## src/rtl/lcd_seq_pkg.sv

```systemverilog
// Shared definitions for the LCD command/symbol sequencer: state encoding,
// entry field positions and the end-of-sequence marker.
package lcd_seq_pkg;

  typedef enum logic [2:0] {
    ST_IDLE,
    ST_FETCH,
    ST_DELAY,
    ST_VALID,
    ST_DONE
  } seq_state_t;

  // A ROM entry is {delay, data}; the data field sits in the low bits.
  localparam int unsigned DATA_LSB   = 0;
  localparam int unsigned END_MARKER = 0;

  function automatic int unsigned dly_lsb(input int unsigned data_w);
    return data_w;
  endfunction

endpackage

```

## src/rtl/lcd_tick_gen.sv

```systemverilog
// Delay-tick prescaler: one-cycle tick every TICK_DIV clocks, restartable so
// the first tick after a restart lands exactly TICK_DIV cycles later.
module lcd_tick_gen #(
  parameter int TICK_DIV = 131072
) (
  input  logic clk_i,
  input  logic restn_i,
  input  logic restart_i,
  output logic tick_o
);

  localparam int CNT_W = $clog2(TICK_DIV);
  localparam logic [CNT_W-1:0] LAST = CNT_W'(TICK_DIV - 1);

  logic [CNT_W-1:0] cnt;

  always_ff @(posedge clk_i or negedge restn_i) begin
    if (!restn_i) begin
      cnt <= '0;
    end else if (restart_i || (cnt == LAST)) begin
      cnt <= '0;
    end else begin
      cnt <= cnt + 1'b1;
    end
  end

  assign tick_o = !restart_i && (cnt == LAST);

endmodule

```

## src/rtl/lcd_seq_engine.sv

```systemverilog
// Sequencer that walks {delay, data} ROM entries from a base address, waits
// each delay in prescaled ticks and hands the data to the LCD write controller.
module lcd_seq_engine
  import lcd_seq_pkg::*;
#(
  parameter int DATA_W   = 9,
  parameter int DLY_W    = 4,
  parameter int ADDR_W   = 6,
  parameter int TICK_DIV = 131072,
  parameter int ROM_LAT  = 1
) (
  input  logic                    clk_i,
  input  logic                    restn_i,
  input  logic                    start_i,
  input  logic [ADDR_W-1:0]       base_addr_i,
  input  logic                    loop_i,
  input  logic                    abort_i,
  output logic [ADDR_W-1:0]       rom_addr_o,
  input  logic [DLY_W+DATA_W-1:0] rom_data_i,
  output logic [DATA_W-1:0]       data_o,
  output logic                    data_valid_o,
  input  logic                    ready_i,
  output logic                    busy_o,
  output logic                    done_o
);

  localparam int DLY_LSB = dly_lsb(DATA_W);
  localparam logic [ADDR_W-1:0] LAST_ADDR = '1;
  localparam logic [1:0]        LAT_LAST  = 2'(ROM_LAT);
  localparam logic [DATA_W-1:0] END_DATA  = DATA_W'(END_MARKER);

  seq_state_t        state, nxt_state;
  logic [1:0]        lat_cnt, nxt_lat_cnt;
  logic [DLY_W-1:0]  dly_q, nxt_dly;
  logic [DLY_W-1:0]  dly_cnt, nxt_dly_cnt;
  logic [ADDR_W-1:0] nxt_addr;
  logic [DATA_W-1:0] nxt_data;
  logic              nxt_valid, nxt_busy, nxt_done;
  logic              tick, tick_restart, transfer;
  logic [DATA_W-1:0] rom_data_f;
  logic [DLY_W-1:0]  rom_dly_f;

  assign rom_data_f   = rom_data_i[DATA_LSB +: DATA_W];
  assign rom_dly_f    = rom_data_i[DLY_LSB +: DLY_W];
  assign transfer     = data_valid_o && ready_i;
  assign tick_restart = (state != ST_DELAY);

  lcd_tick_gen #(
    .TICK_DIV(TICK_DIV)
  ) u_tick_gen (
    .clk_i    (clk_i),
    .restn_i  (restn_i),
    .restart_i(tick_restart),
    .tick_o   (tick)
  );

  always_ff @(posedge clk_i or negedge restn_i) begin
    if (!restn_i) begin
      state        <= ST_IDLE;
      lat_cnt      <= '0;
      dly_q        <= '0;
      dly_cnt      <= '0;
      rom_addr_o   <= '0;
      data_o       <= '0;
      data_valid_o <= 1'b0;
      busy_o       <= 1'b0;
      done_o       <= 1'b0;
    end else begin
      state        <= nxt_state;
      lat_cnt      <= nxt_lat_cnt;
      dly_q        <= nxt_dly;
      dly_cnt      <= nxt_dly_cnt;
      rom_addr_o   <= nxt_addr;
      data_o       <= nxt_data;
      data_valid_o <= nxt_valid;
      busy_o       <= nxt_busy;
      done_o       <= nxt_done;
    end
  end

  always_comb begin
    nxt_state   = state;
    nxt_lat_cnt = lat_cnt;
    nxt_dly     = dly_q;
    nxt_dly_cnt = dly_cnt;
    nxt_addr    = rom_addr_o;
    nxt_data    = data_o;
    nxt_valid   = data_valid_o;
    nxt_done    = 1'b0;

    if (abort_i) begin
      nxt_state = ST_IDLE;
      nxt_valid = 1'b0;
    end else begin
      case (state)
        ST_IDLE: begin
          if (start_i) begin
            nxt_addr    = base_addr_i;
            nxt_lat_cnt = '0;
            nxt_state   = ST_FETCH;
          end
        end
        ST_FETCH: begin
          if (lat_cnt != LAT_LAST) begin
            nxt_lat_cnt = lat_cnt + 2'd1;
          end else if (rom_data_f == END_DATA) begin
            if (loop_i) begin
              nxt_addr    = base_addr_i;
              nxt_lat_cnt = '0;
            end else begin
              nxt_state = ST_DONE;
              nxt_done  = 1'b1;
            end
          end else begin
            // Zero-delay entries bypass DELAY so data is offered the cycle after latching.
            nxt_data    = rom_data_f;
            nxt_dly     = rom_dly_f;
            nxt_dly_cnt = '0;
            if (rom_dly_f == '0) begin
              nxt_state = ST_VALID;
              nxt_valid = 1'b1;
            end else begin
              nxt_state = ST_DELAY;
            end
          end
        end
        ST_DELAY: begin
          if (dly_cnt >= dly_q) begin
            nxt_state = ST_VALID;
            nxt_valid = 1'b1;
          end else if (tick) begin
            nxt_dly_cnt = dly_cnt + 1'b1;
          end
        end
        ST_VALID: begin
          if (transfer) begin
            nxt_valid = 1'b0;
            // The top address never wraps; it ends the sequence like a marker.
            if (rom_addr_o != LAST_ADDR) begin
              nxt_addr    = rom_addr_o + 1'b1;
              nxt_lat_cnt = '0;
              nxt_state   = ST_FETCH;
            end else if (loop_i) begin
              nxt_addr    = base_addr_i;
              nxt_lat_cnt = '0;
              nxt_state   = ST_FETCH;
            end else begin
              nxt_state = ST_DONE;
              nxt_done  = 1'b1;
            end
          end
        end
        ST_DONE: begin
          nxt_state = ST_IDLE;
        end
        default: begin
          nxt_state = ST_IDLE;
          nxt_valid = 1'b0;
        end
      endcase
    end

    nxt_busy = (nxt_state != ST_IDLE) && (nxt_state != ST_DONE);
  end

endmodule

```

## config.mk

```make
export PLATFORM = ihp-sg13g2
export DESIGN_NAME = lcd_seq_engine
export DESIGN_NICKNAME = d
export VERILOG_FILES = /design/src/rtl/lcd_seq_pkg.sv /design/src/rtl/lcd_tick_gen.sv /design/src/rtl/lcd_seq_engine.sv
export SDC_FILE = /design/constraint.sdc
export NUM_CORES = 1
export LEC_CHECK = 0
export BUFFER_PORTS_ARGS = -buffer_cell sg13g2_buf_2
export CAP_MARGIN = 30
export CORE_AREA = 18 18 127 130
export CTS_CLUSTER_DIAMETER = 40
export DETAILED_ROUTE_END_ITERATION = 7
export DIE_AREA = 0 0 145 148
export HOLD_SLACK_MARGIN = 0.03
export PLACE_DENSITY = 0.68
export SLEW_MARGIN = 30
export SYNTH_ARGS = -nofsm -noshare
export SYNTH_HDL_FRONTEND = slang
export SYNTH_SLANG_ARGS = --single-unit
```

## constraint.sdc

```tcl
create_clock -name clk_i -period 2.11 [get_ports clk_i]
set_clock_uncertainty 0.2 [all_clocks]
set_input_delay 0.1055 -clock clk_i [delete_from_list [all_inputs] [get_ports clk_i]]
set_output_delay 0.1055 -clock clk_i [all_outputs]
set_load 0.1 [all_outputs]
```

==> results of run 1 <==
[layer usage]
| metal | global-route usage (%) | routed length, µm | vias to the layer above |
|---|---|---|---|
| Metal1 | - | - | 1183 |
| Metal3 | 8.63 | 3740 | 46 |
| Metal5 | 0 | 31 | - |
| Metal2 | 14.9 | 4690 | 1016 |
| Metal4 | 0.132 | 197 | 4 |
[placed cells by master, fill, tap and decap left out]
cell	n
a21o_1	4
a21oi_1	15
a221oi_1	4
a22oi_1	8
and2_1	1
and2_2	1
and3_1	2
and4_1	3
buf_1	14
buf_2	43
buf_4	9
dfrbpq_1	47
dlygate4sd3_1	24
inv_1	11
mux2_1	13
nand2_1	26
nand2_2	1
nand2b_1	9
nand3_1	14
nand3b_1	1
nand4_1	7
nor2_1	36
nor2b_1	8
nor3_1	6
nor3_2	1
nor4_1	8
o21ai_1	25
or3_1	2
xnor2_1	7
xor2_1	11
[path summary, 6_finish.rpt]
path / slack (ns) / from / end
hold / removal: 0.04 / start_i / busy_o
min in group asynchronous: 0.29 / restn_i / dly_cnt[1]
max in group asynchronous: 0.90 / restn_i / data_o[8]
hold reg to reg: 0.12 / lat_cnt[1] / lat_cnt[1]
setup / recovery: 0.1 / rom_data_i[2] / state[0]
setup reg to reg: 0.17 / rom_addr_o[1] / state[0]
[sequential cells by signal, indices dropped and copies added, names as in the netlist]
register / flops
busy_o: 1
done_o: 1
dly_q: 4
data_o: 9
u_tick_gen.cnt: 17
data_valid_o: 1
state: 2
rom_addr_o: 6
dly_cnt: 4
lat_cnt: 2
[layout make-up]
type	count	area [µm²]	area share (%)
inverters	10	54.4	0.983
multi-input cells	213	2160	39.0
clock inverters	1	5.44	0.0983
flip-flops and latches	47	2300	41.6
repair buffers	81	884	16.0
clock buffers	9	131	2.36
[per-stage QoR]
stage               util (%)  setup slack, ns  instance area (µm²)  power (mW)
finish                  46.6           0.0954                 5540        3.20
global route            46.6           0.0181                 5540        3.34
CTS                     46.6            0.187                 5540        3.22
detailed placement      42.1            0.365                 5010        2.84
global placement        42.1            0.415                 5010        2.82
floorplan                  -            0.451                 4610        2.58
[kinds of logic (layout without fill, tap and decap cells)]
kind of cell | count (synthesis) | after routing | share of synthesized area [%]
mux | 13 | 13 | 5.11
xor+xnor | 18 | 18 | 5.66
flops | 47 | 47 | 49.9
compound gates | 56 | 56 | 12.1
simple gates | 126 | 126 | 23.9
buf+inv | 20 | 101 | 3.30
[worst min-delay path, stage by stage]
cell and delay [ns]:
buf_2 0.06, o21ai_1 0.05, a21oi_1 0.05, nor4_1 0.06
a21oi_1 0.07
[power breakdown]
part,internal (mW),switching [mW]
registers,1.54,0.130
logic,0.345,0.845
clock network,0.158,0.187
total,2.04,1.16
==> impl_results.md, run 1 <==
- Leak: around 420 nW
- Fin crit share: 95.5%
- Syn nets: 305
- Seq/Total Area, Yosys: 49.9%
- Worst path depth: 9
- Die width: 145 µm
- Synth cell types: 29
- Finished Layout Cells: 361
- Power per Cell Area: around 580 nW/µm²
- Fillers: 714
- Synth top area cells: dfrbpq_1 (50%), nor2_1 (5.7%), mux2_1 (5.1%), o21ai_1 (4.9%), nand2_1 (4.1%)
- Worst hold slack: 0.0387 ns
- Most frequent cell after synthesis: dfrbpq_1
- # setup viols final: 0
- Largest net degree at the start of global routing: 9
- Slew Limit Fails: 0
- First-pass GRT wire length: 14.1 mm
- Die area: 21500 µm²
- Final Hold Vio Count: 0
- CP Capture Type: register
- Drt wl/cell: about 24 µm
- Fmax: 496 MHz
- Cell Chain, Critical Path: dlygate4sd3_1 -> buf_2 -> nor4_1 -> nand3_1 -> nand3_1 -> nand2_1 -> nor4_1 -> a21oi_1 -> dlygate4sd3_1
- Max-fanout violation count: 0
- Most frequent cells after synthesis: dfrbpq_1 (47), nor2_1 (36), nand2_1 (26), o21ai_1 (25), a21oi_1 (15)
- Cell Count Post-Placement: about 330
- Yosys reg bits: between 40 and 50
- Total CTS buffers: 9
- Number of vias in the routed layout: 2249
- I/O pin count: 43
- Root Buffer: buf_4
- Initial antenna violation count: 0
- Maxcap violations: 0
- DRT iter0 DRCs: approximately 200
- Share of cells above drive strength 1: 15.2%
- Initial DRT Pass Iterations: 4
- Postcts setup bufs: 0
- Critical Path RT: about 2.0 ns
- Buffers added on ports: 42
- Vias in the first global route: 2300
- Hold crit path type: in2reg
- Hold Path Cell Cnt: 5
- Synthesis Warnings: 1
- Clk sinks: 47
- Slowest CP cell: dlygate4sd3_1
- Mapped Area: about 4600 µm²
- Detailed Route WL: 8.66 mm
- Core area: between 10000 and 15000 µm²
- Clk slew on worst S/H paths: 0.04 ns
- # resized after CTS: 0
- Crit Path Class: in2reg
- Crit path DAT: 1.92 ns
- Global route overflow: 0
- Setup TNS: 0 ns
- Area delta synth->final: 20.0%
- RSZ-0062 raised after global routing: no
- CP bufs+invs: 3
- Number of cells on the worst reg-to-reg path: 6
- Antenna viol nets, final: 0
- Synth Flop Type: dfrbpq_1
- Die Ht: between 100 and 150 µm
- Total track usage: 5.70%
- CTS tree: done
- Syn_area_per_cell: 16.5 µm²
- RD Place Congestion: roughly 0.51
- CP startpoint kind: input port
- Post-synth top area cell: dfrbpq_1
- Status: finished, final reports clean
- Htree depth: 3
- Top delay family on crit path: buffers and inverters
- Longest Clk Path Bufs: 2
- Vias per cell: 6.23
- Post-synth top area share: 49.9%
- CP Max Fanout: 4
- VDD IR max: 0.00556 V
- CP max stage delay: 0.41 ns
- Clock Latency Late Sink: roughly 0.23 ns
- Antenna diodes: 0
- Slew margin rel.: between 80% and 90%
- Slew @ Worst Pin: around 0.49 ns
- Residual DRC: 0
- Cell Rows: 29
- Layout Nets: 387
- Final min period: 2.01 ns
- CTS Hold Bufs: 24
- HPWL after detailed placement: 6.45 mm
- Mapped Cells: 280
- Initial Utilization: 38.8%
- Tap cells: 0
No activity file was read; power rests on OpenSTA's default activity.
==> run 2, diff against run 1 <==
--- a/config.mk
+++ b/config.mk
@@ -8,11 +8,11 @@
 export BUFFER_PORTS_ARGS = -buffer_cell sg13g2_buf_2
 export CAP_MARGIN = 30
 export CORE_AREA = 18 18 127 130
-export CTS_CLUSTER_DIAMETER = 40
+export CTS_CLUSTER_DIAMETER = 200
 export DETAILED_ROUTE_END_ITERATION = 7
 export DIE_AREA = 0 0 145 148
 export HOLD_SLACK_MARGIN = 0.03
-export PLACE_DENSITY = 0.68
+export PLACE_DENSITY = 0.71
 export SLEW_MARGIN = 30
 export SYNTH_ARGS = -nofsm -noshare
 export SYNTH_HDL_FRONTEND = slang
==> constraint.sdc (replaced) <==
create_clock -name clk_i -period 1.8 [get_ports clk_i]
set_clock_uncertainty 0.2 [all_clocks]
set_input_delay 0.09 -clock clk_i [delete_from_list [all_inputs] [get_ports clk_i]]
set_output_delay 0.09 -clock clk_i [all_outputs]
set_load 0.1 [all_outputs]
==> impl_results.md, run 2 (synthesis results as in run 1) <==
- Cell Chain, Critical Path: dlygate4sd3_1 -> buf_2 -> nor4_2 -> nand4_1 -> a221oi_1 -> buf_1 -> o21ai_1 -> nand2_1 -> o21ai_1
- Commonest non-fill, non-tap cell in the layout: dfrbpq_1
- Share of cells above drive strength 1: 14.9% (-0.33 points)
- Leak: 423 nW (-0.53%)
- Total track usage: 5.98% (+0.28 points)
- RD Place Congestion: 0.536 (+5.2%)
- # setup viols final: 0 (unchanged)
- First-pass GRT wire length: 14.8 mm (+4.6%)
- Tap cells: 0 (unchanged)
- I/O pin count: 43 (unchanged)
- Critical Path RT: 1.71 ns (-0.31 ns)
- DP Area: 5060 µm² (+1.1%)
- Buffers added on ports: 42 (unchanged)
- HPWL after detailed placement: 6.68 mm (+3.4%)
- Largest net degree at the start of global routing: 9 (unchanged)
- Vias in the first global route: 2341 (+1.8%)
- Slew margin rel.: 87.6% (+7.3 points)
- Slowest CP cell: dlygate4sd3_1
- Clk sinks: 47 (unchanged)
- CTS tree: done
- Crit Path Class: in2reg
- Layout Nets: 395 (+2.1%)
- CP Capture Type: register
- Slew @ Worst Pin: 0.311 ns (-0.182 ns)
- Cell Rows: 29 (unchanged)
- Fin area: 5600 µm² (+1.2%)
- Final min period: 1.60 ns
- Initial antenna violation count: 0 (unchanged)
- DRT iter0 DRCs: 161 (-18%)
- Residual DRC: 0 (unchanged)
- Core area: 11900 µm² (unchanged)
- Maxcap violations: 0 (unchanged)
- Fmax: 625 MHz
- Finished Layout Cells: 369 (+2.2%)
- Die width: 145 µm (unchanged)
- Slew Limit Fails: 0 (unchanged)
- CP dominant cell by count: o21ai_1
- Fin crit share: 88.8%
- Setup TNS: 0 ns (unchanged)
- Drt wl/cell: 24.7 µm (+2.9%)
- Hold crit path type: reg2reg
- VDD IR max: 0.00725 V (+31%)
- Die Ht: 148 µm (unchanged)
- Max-fanout violation count: 0 (unchanged)
- Initial Utilization: 38.8% (unchanged)
- Status: finished, final reports clean
- Longest Clk Path Bufs: 2 (unchanged)
- RSZ-0062 raised after global routing: no
- Most frequent cells in the layout: dfrbpq_1 (47), buf_2 (42), nor2_1 (36), nand2_1 (26), o21ai_1 (25)
- Max FFs per register: 17 (unchanged)
- Die area: 21500 µm² (unchanged)
- Power per Cell Area: 672 nW/µm² (+16%)
- Crit path DAT: 1.51 ns (-0.41 ns)
- Initial DRT Pass Iterations: 4 (unchanged)
- Top reg by flops: u_tick_gen.cnt
- Final Hold Vio Count: 0 (unchanged)
- Vias per cell: 6.33 (+1.7%)
- CP max stage delay: 0.37 ns (-0.04 ns)
- Number of vias in the routed layout: 2337 (+3.9%)
- Antenna diodes: 0 (unchanged)
- Clock Latency Late Sink: 0.23 ns (about the same)
- CP Max Fanout: 7 (+3)
- Overall Power: 3.76 mW (+18%)
- Cell Count Post-Placement: 335 (+2.4%)
- Htree depth: 3 (unchanged)
- Largest regs: u_tick_gen.cnt (17), data_o (9), rom_addr_o (6)
- Root Buffer: buf_4
- Antenna viol nets, final: 0 (unchanged)
- Detailed Route WL: 9.11 mm (+5.2%)
- Total CTS buffers: 9 (unchanged)
- Area delta synth->final: 21.4%
- Clk slew on worst S/H paths: 0.05 ns (about the same)
- Global route overflow: 0 (unchanged)
- CP startpoint kind: input port
-- run 2: changes by cell type in the layout (fill, tap and decap cells not counted), sizes merged --
cell,previous run,this run
buf,66,74
-- run 2: repair_timing --
item,in CTS,in global routing
hold buffers,24,0
endpoints found under the setup margin,0,13
endpoints found under the hold margin,25,0
setup buffers,0,0
gates resized for setup,0,1
-- run 2: layer usage --
| layer | up-vias | wire, µm | GRT usage [%] |
|---|---|---|---|
| Metal5 | - | 0 | 0 |
| Metal1 | 1202 | - | - |
| Metal3 | 72 | 3940 | 8.71 |
| Metal2 | 1063 | 4800 | 16.2 |
| Metal4 | 0 | 365 | 0.0880 |
-- run 2: final timing paths --
path / endpoint / cells past startpoint / slack [ns] / from
min in group asynchronous: u_tick_gen.cnt[0] / 2 / 0.23 / restn_i
max in group asynchronous: lat_cnt[1] / 4 / 0.66 / restn_i
min reg2reg: data_o[8] / 1 / 0.12 / data_o[8]
min: data_o[8] / 1 / 0.12 / data_o[8]
max reg2reg: busy_o / 5 / 0.24 / rom_addr_o[2]
max: rom_addr_o[1] / 9 / 0.20 / rom_data_i[2]
-- run 2: final cells by class --
class	count	area, µm²
timing repair buffer	89	940
clock buffer	9	131
inverter	10	54.4
multi-input combinational	213	2170
clock inverter	1	5.44
fill	700	6290
sequential	47	2300
-- run 2: report_power, final --
| group | switching (mW) | internal [mW] | total, mW |
|---|---|---|---|
| logic | 1.00 | 0.407 | 1.41 |
| registers | 0.149 | 1.80 | 1.95 |
| clock network | 0.223 | 0.186 | 0.409 |
| total | 1.37 | 2.39 | 3.76 |
-- run 2: through the flow --
| step | setup WS, ns | utilization, % | hold slack (ns) |
|---|---|---|---|
| after floorplan | 0.141 | - | -0.0130 |
| after global placement | 0.282 | 42.6 | 0.0911 |
| after detailed placement | 0.222 | 42.6 | 0.0926 |
| after CTS | 0.106 | 47.0 | 0.119 |
| after global routing | 0.0745 | 47.1 | 0.141 |
| final | 0.201 | 47.1 | 0.119 |
-- run 2: worst max-delay path: cells and delay by family --
kind / cells / cell delay (ns)
AO/OA/AOI/OAI: 3 / 0.34
buffers and inverters: 3 / 0.65
AND/OR/NAND/NOR: 3 / 0.45
==> run 3, diff against run 2 <==
--- a/config.mk
+++ b/config.mk
@@ -5,14 +5,16 @@
 export SDC_FILE = /design/constraint.sdc
 export NUM_CORES = 1
 export LEC_CHECK = 0
+export ABC_AREA = 1
 export BUFFER_PORTS_ARGS = -buffer_cell sg13g2_buf_2
 export CAP_MARGIN = 30
-export CORE_AREA = 18 18 127 130
+export CORE_AREA = 18 18 156 105
 export CTS_CLUSTER_DIAMETER = 200
 export DETAILED_ROUTE_END_ITERATION = 7
-export DIE_AREA = 0 0 145 148
+export DIE_AREA = 0 0 174 123
 export HOLD_SLACK_MARGIN = 0.03
 export PLACE_DENSITY = 0.71
+export SETUP_SLACK_MARGIN = 0.15
 export SLEW_MARGIN = 30
 export SYNTH_ARGS = -nofsm -noshare
 export SYNTH_HDL_FRONTEND = slang
==> impl_results.md, run 3 <==
- Crit path DAT: 1.63 ns (+0.12 ns)
- Post-synth top area cell: dfrbpq_1
- Layout Nets: 449 (+14%)
- Fin crit share: 95.5% (+6.7 points)
- Share of cells above drive strength 1: 26.9% (+12 points)
- Die width: 174 µm (+20%)
- Initial DRT Pass Iterations: 4 (unchanged)
- Antenna viol nets, final: 0 (unchanged)
- Power per Cell Area: 628 nW/µm² (-6.6%)
- Crit Path Class: reg2reg
- Most frequent cells in the layout: buf_2 (47), buf_1 (46), inv_1 (44), dfrbpq_1 (40), nor2_1 (38)
- Clk sinks: 47 (unchanged)
- Residual DRC: 0 (unchanged)
- Final min period: 1.72 ns (+0.120 ns)
- Initial Utilization: 39.2% (+0.41 points)
- Total track usage: 5.84% (-0.14 points)
- Top reg by flops: u_tick_gen.cnt
- Cell Chain, Critical Path: inv_2 -> nor3_2 -> nand4_1 -> nor3_2 -> nand4_1 -> nor3_2 -> nand4_1 -> nand2_2 -> buf_1 -> buf_8 -> nor3_2
- Largest net degree at the start of global routing: 9 (unchanged)
- Seq/Total Area, Yosys: 51.3% (+1.3 points)
- Number of vias in the routed layout: 2429 (+3.9%)
- Final Hold Vio Count: 0 (unchanged)
- Syn nets: 325 (+6.6%)
- CP startpoint kind: register
- Core area: 11500 µm² (-3.7%)
- Synth Flop Type: dfrbpq_1
- Worst Setup SP: u_tick_gen.cnt[2]
- Die area: 21400 µm² (-0.27%)
- Most frequent cells after synthesis: inv_1 (48), dfrbpq_1 (47), nor2_1 (43), nand2_1 (33), nor3_1 (26)
- Mapped Area: 4490 µm² (-2.6%)
- Largest regs: u_tick_gen.cnt (17), data_o (9), rom_addr_o (6)
- Synthesis Warnings: 1 (unchanged)
- Total CTS buffers: 9 (unchanged)
- CTS tree: done
- CP Capture Type: register
- RD Place Congestion: 0.521 (-2.8%)
- Max-fanout violation count: 0 (unchanged)
- Final Util: 52.8% (+5.6 points)
- Hold crit path type: reg2reg
- Area delta synth->final: 34.5%
- Reg-to-reg startpoint: u_tick_gen.cnt[2]
- Longest Clk Path Bufs: 2 (unchanged)
- Commonest non-fill, non-tap cell in the layout: buf_2
- Post-synth top area share: 51.3% (+1.3 points)
- Slew margin rel.: 89.9% (+2.3 points)
- Max FFs per register: 17 (unchanged)
- Synth top area cells: dfrbpq_1 (51%), nor2_1 (6.9%), inv_1 (5.8%), nand2_1 (5.3%), nor3_1 (5.3%)
- Setup ws final: 0.0812 ns (-0.120 ns)
- Die Ht: 123 µm (-17%)
- Antenna diodes: 0 (unchanged)
- Critical Path RT: 1.71 ns (about the same)
- Tap cells: 0 (unchanged)
- Status: finished, final reports clean
- First-pass GRT wire length: 14.7 mm (-0.88%)
- Htree depth: 3 (unchanged)
- # setup viols final: 0 (unchanged)
- I/O pin count: 43 (unchanged)
- Initial antenna violation count: 0 (unchanged)
- Place WS: 0.00215 ns (-0.220 ns)
- Mapped Cells: 300 (+7.1%)
- Buffers added on ports: 42 (unchanged)
- Sequential cell area: 2320 µm² (+0.55%)
- CP max stage delay: 0.21 ns (-0.16 ns)
- Detailed Route WL: 9.55 mm (+4.9%)
- HPWL after detailed placement: 6.67 mm (-0.12%)
- Multi-input logic area: 2070 µm² (-4.8%)
- Leak: 371 nW (-12%)
- Global route overflow: 0 (unchanged)
- Clock Latency Late Sink: 0.23 ns (about the same)
- CP Max Fanout: 8 (+1)
- Root Buffer: buf_4
- DRT iter0 DRCs: 102 (-37%)
- R2r setup slk: 0.08 ns (-0.16 ns)
- Vias in the first global route: 2503 (+6.9%)
- CP dominant cell by count: nor3_2
- Maxcap violations: 0 (unchanged)
- Slew @ Worst Pin: 0.253 ns (-0.0579 ns)
- Most frequent cell after synthesis: inv_1
- VDD IR max: 0.00643 V (-11%)
- CP bufs+invs: 3 (unchanged)
- Synth cell types: 25 (-14%)
- Syn_area_per_cell: 15.0 µm² (-9.1%)
- Worst hold slack: 0.100 ns (-0.0187 ns)
- Slowest CP cell: dfrbpq_1
- RSZ-0062 raised after global routing: yes
- Fmax: 582 MHz (-7.0%)
- Worst Hold Launch: data_o[6]
- Cell Rows: 22 (-24%)
- Drt wl/cell: 22.3 µm (-9.6%)
- Slew Limit Fails: 0 (unchanged)
- Vias per cell: 5.68 (-10%)
- Clk slew on worst S/H paths: 0.05 ns (about the same)
- Yosys reg bits: 47 (unchanged)
- Fillers: 659 (-5.9%)
- Top delay family on crit path: simple AND/OR/NAND/NOR gates
run 3: changes by cell type after synthesis, sizes merged, moves of 5 or more:
| cell | change |
|---|---|
| xor2 | -11 |
| nand2 | +9 |
| xnor2 | -5 |
| nor2 | +9 |
| inv | +41 |
| nand3 | -5 |
| buf | -7 |
| nand2b | -9 |
| nor3 | +22 |
run 3: routing by layer:
metal / track usage [%] / vias up / routed length, µm
Metal1: - / 1290 / -
Metal2: 13.0 / 1093 / 4790
Metal3: 10.5 / 46 / 4540
Metal4: 0.126 / 0 / 219
Metal5: 0 / - / 0
run 3: cells by family after synthesis:
logic type	share of synthesized area [%]
AO/OA/AOI/OAI	10.2
XOR/XNOR	0.646
buffers and inverters	7.19
flip-flops	51.3
multiplexers	4.85
AND/OR/NAND/NOR	25.9
run 3: layout make-up:
type / count / area share [%]
sequential: 47 / 38.3
multi-input combinational: 199 / 34.2
timing repair buffer: 116 / 19.8
inverter: 51 / 4.89
clock buffer: 14 / 2.76
clock inverter: 1 / 0.0901
run 3: path summary, 6_finish.rpt:
check,to,cells after the start
hold reg to reg,data_o[6],2
setup / recovery,u_tick_gen.cnt[12],11
hold / removal,data_o[6],2
setup reg to reg,u_tick_gen.cnt[12],11
min in group asynchronous,data_o[4],2
max in group asynchronous,u_tick_gen.cnt[8],4
run 3: power breakdown:
part	switching [mW]	internal, mW
sequential	0.119	1.77
clock	0.236	0.217
combinational	1.03	0.423
run 3: what timing repair did:
| item | 4_1_cts | 5_1_grt |
|---|---|---|
| hold buffers | 25 | 0 |
| hold endpoints to repair | 33 | 0 |
| gates resized for setup | 12 | 21 |
| setup buffers | 9 | 18 |
| endpoints found under the setup margin | 18 | 44 |
| pin swaps | 10 | 10 |
run 3: stage by stage:
| stage | instance area, µm² | total power [mW] | instances | setup TNS (ns) |
|---|---|---|---|---|
| 5_1_grt | 6040 | 3.95 | 428 | -1.42 |
| 4_1_cts | 5830 | 3.74 | 410 | 0 |
| 2_1_floorplan | 4600 | 2.93 | 300 | 0 |
| 3_5_place_dp | 5100 | 3.23 | 361 | 0 |
| 6_report | 6040 | 3.79 | 428 | 0 |
| 3_3_place_gp | 5100 | 3.21 | 361 | 0 |
run 3: worst register-to-register path: stages (launching register included):
cell      delay, ns
dfrbpq_1       0.21
inv_2          0.05
nor3_2         0.10
nand4_1        0.16
nor3_2         0.11
nand4_1        0.16
nor3_2         0.14
nand4_1        0.15
nand2_2        0.09
buf_1          0.11
buf_8          0.10
nor3_2         0.03
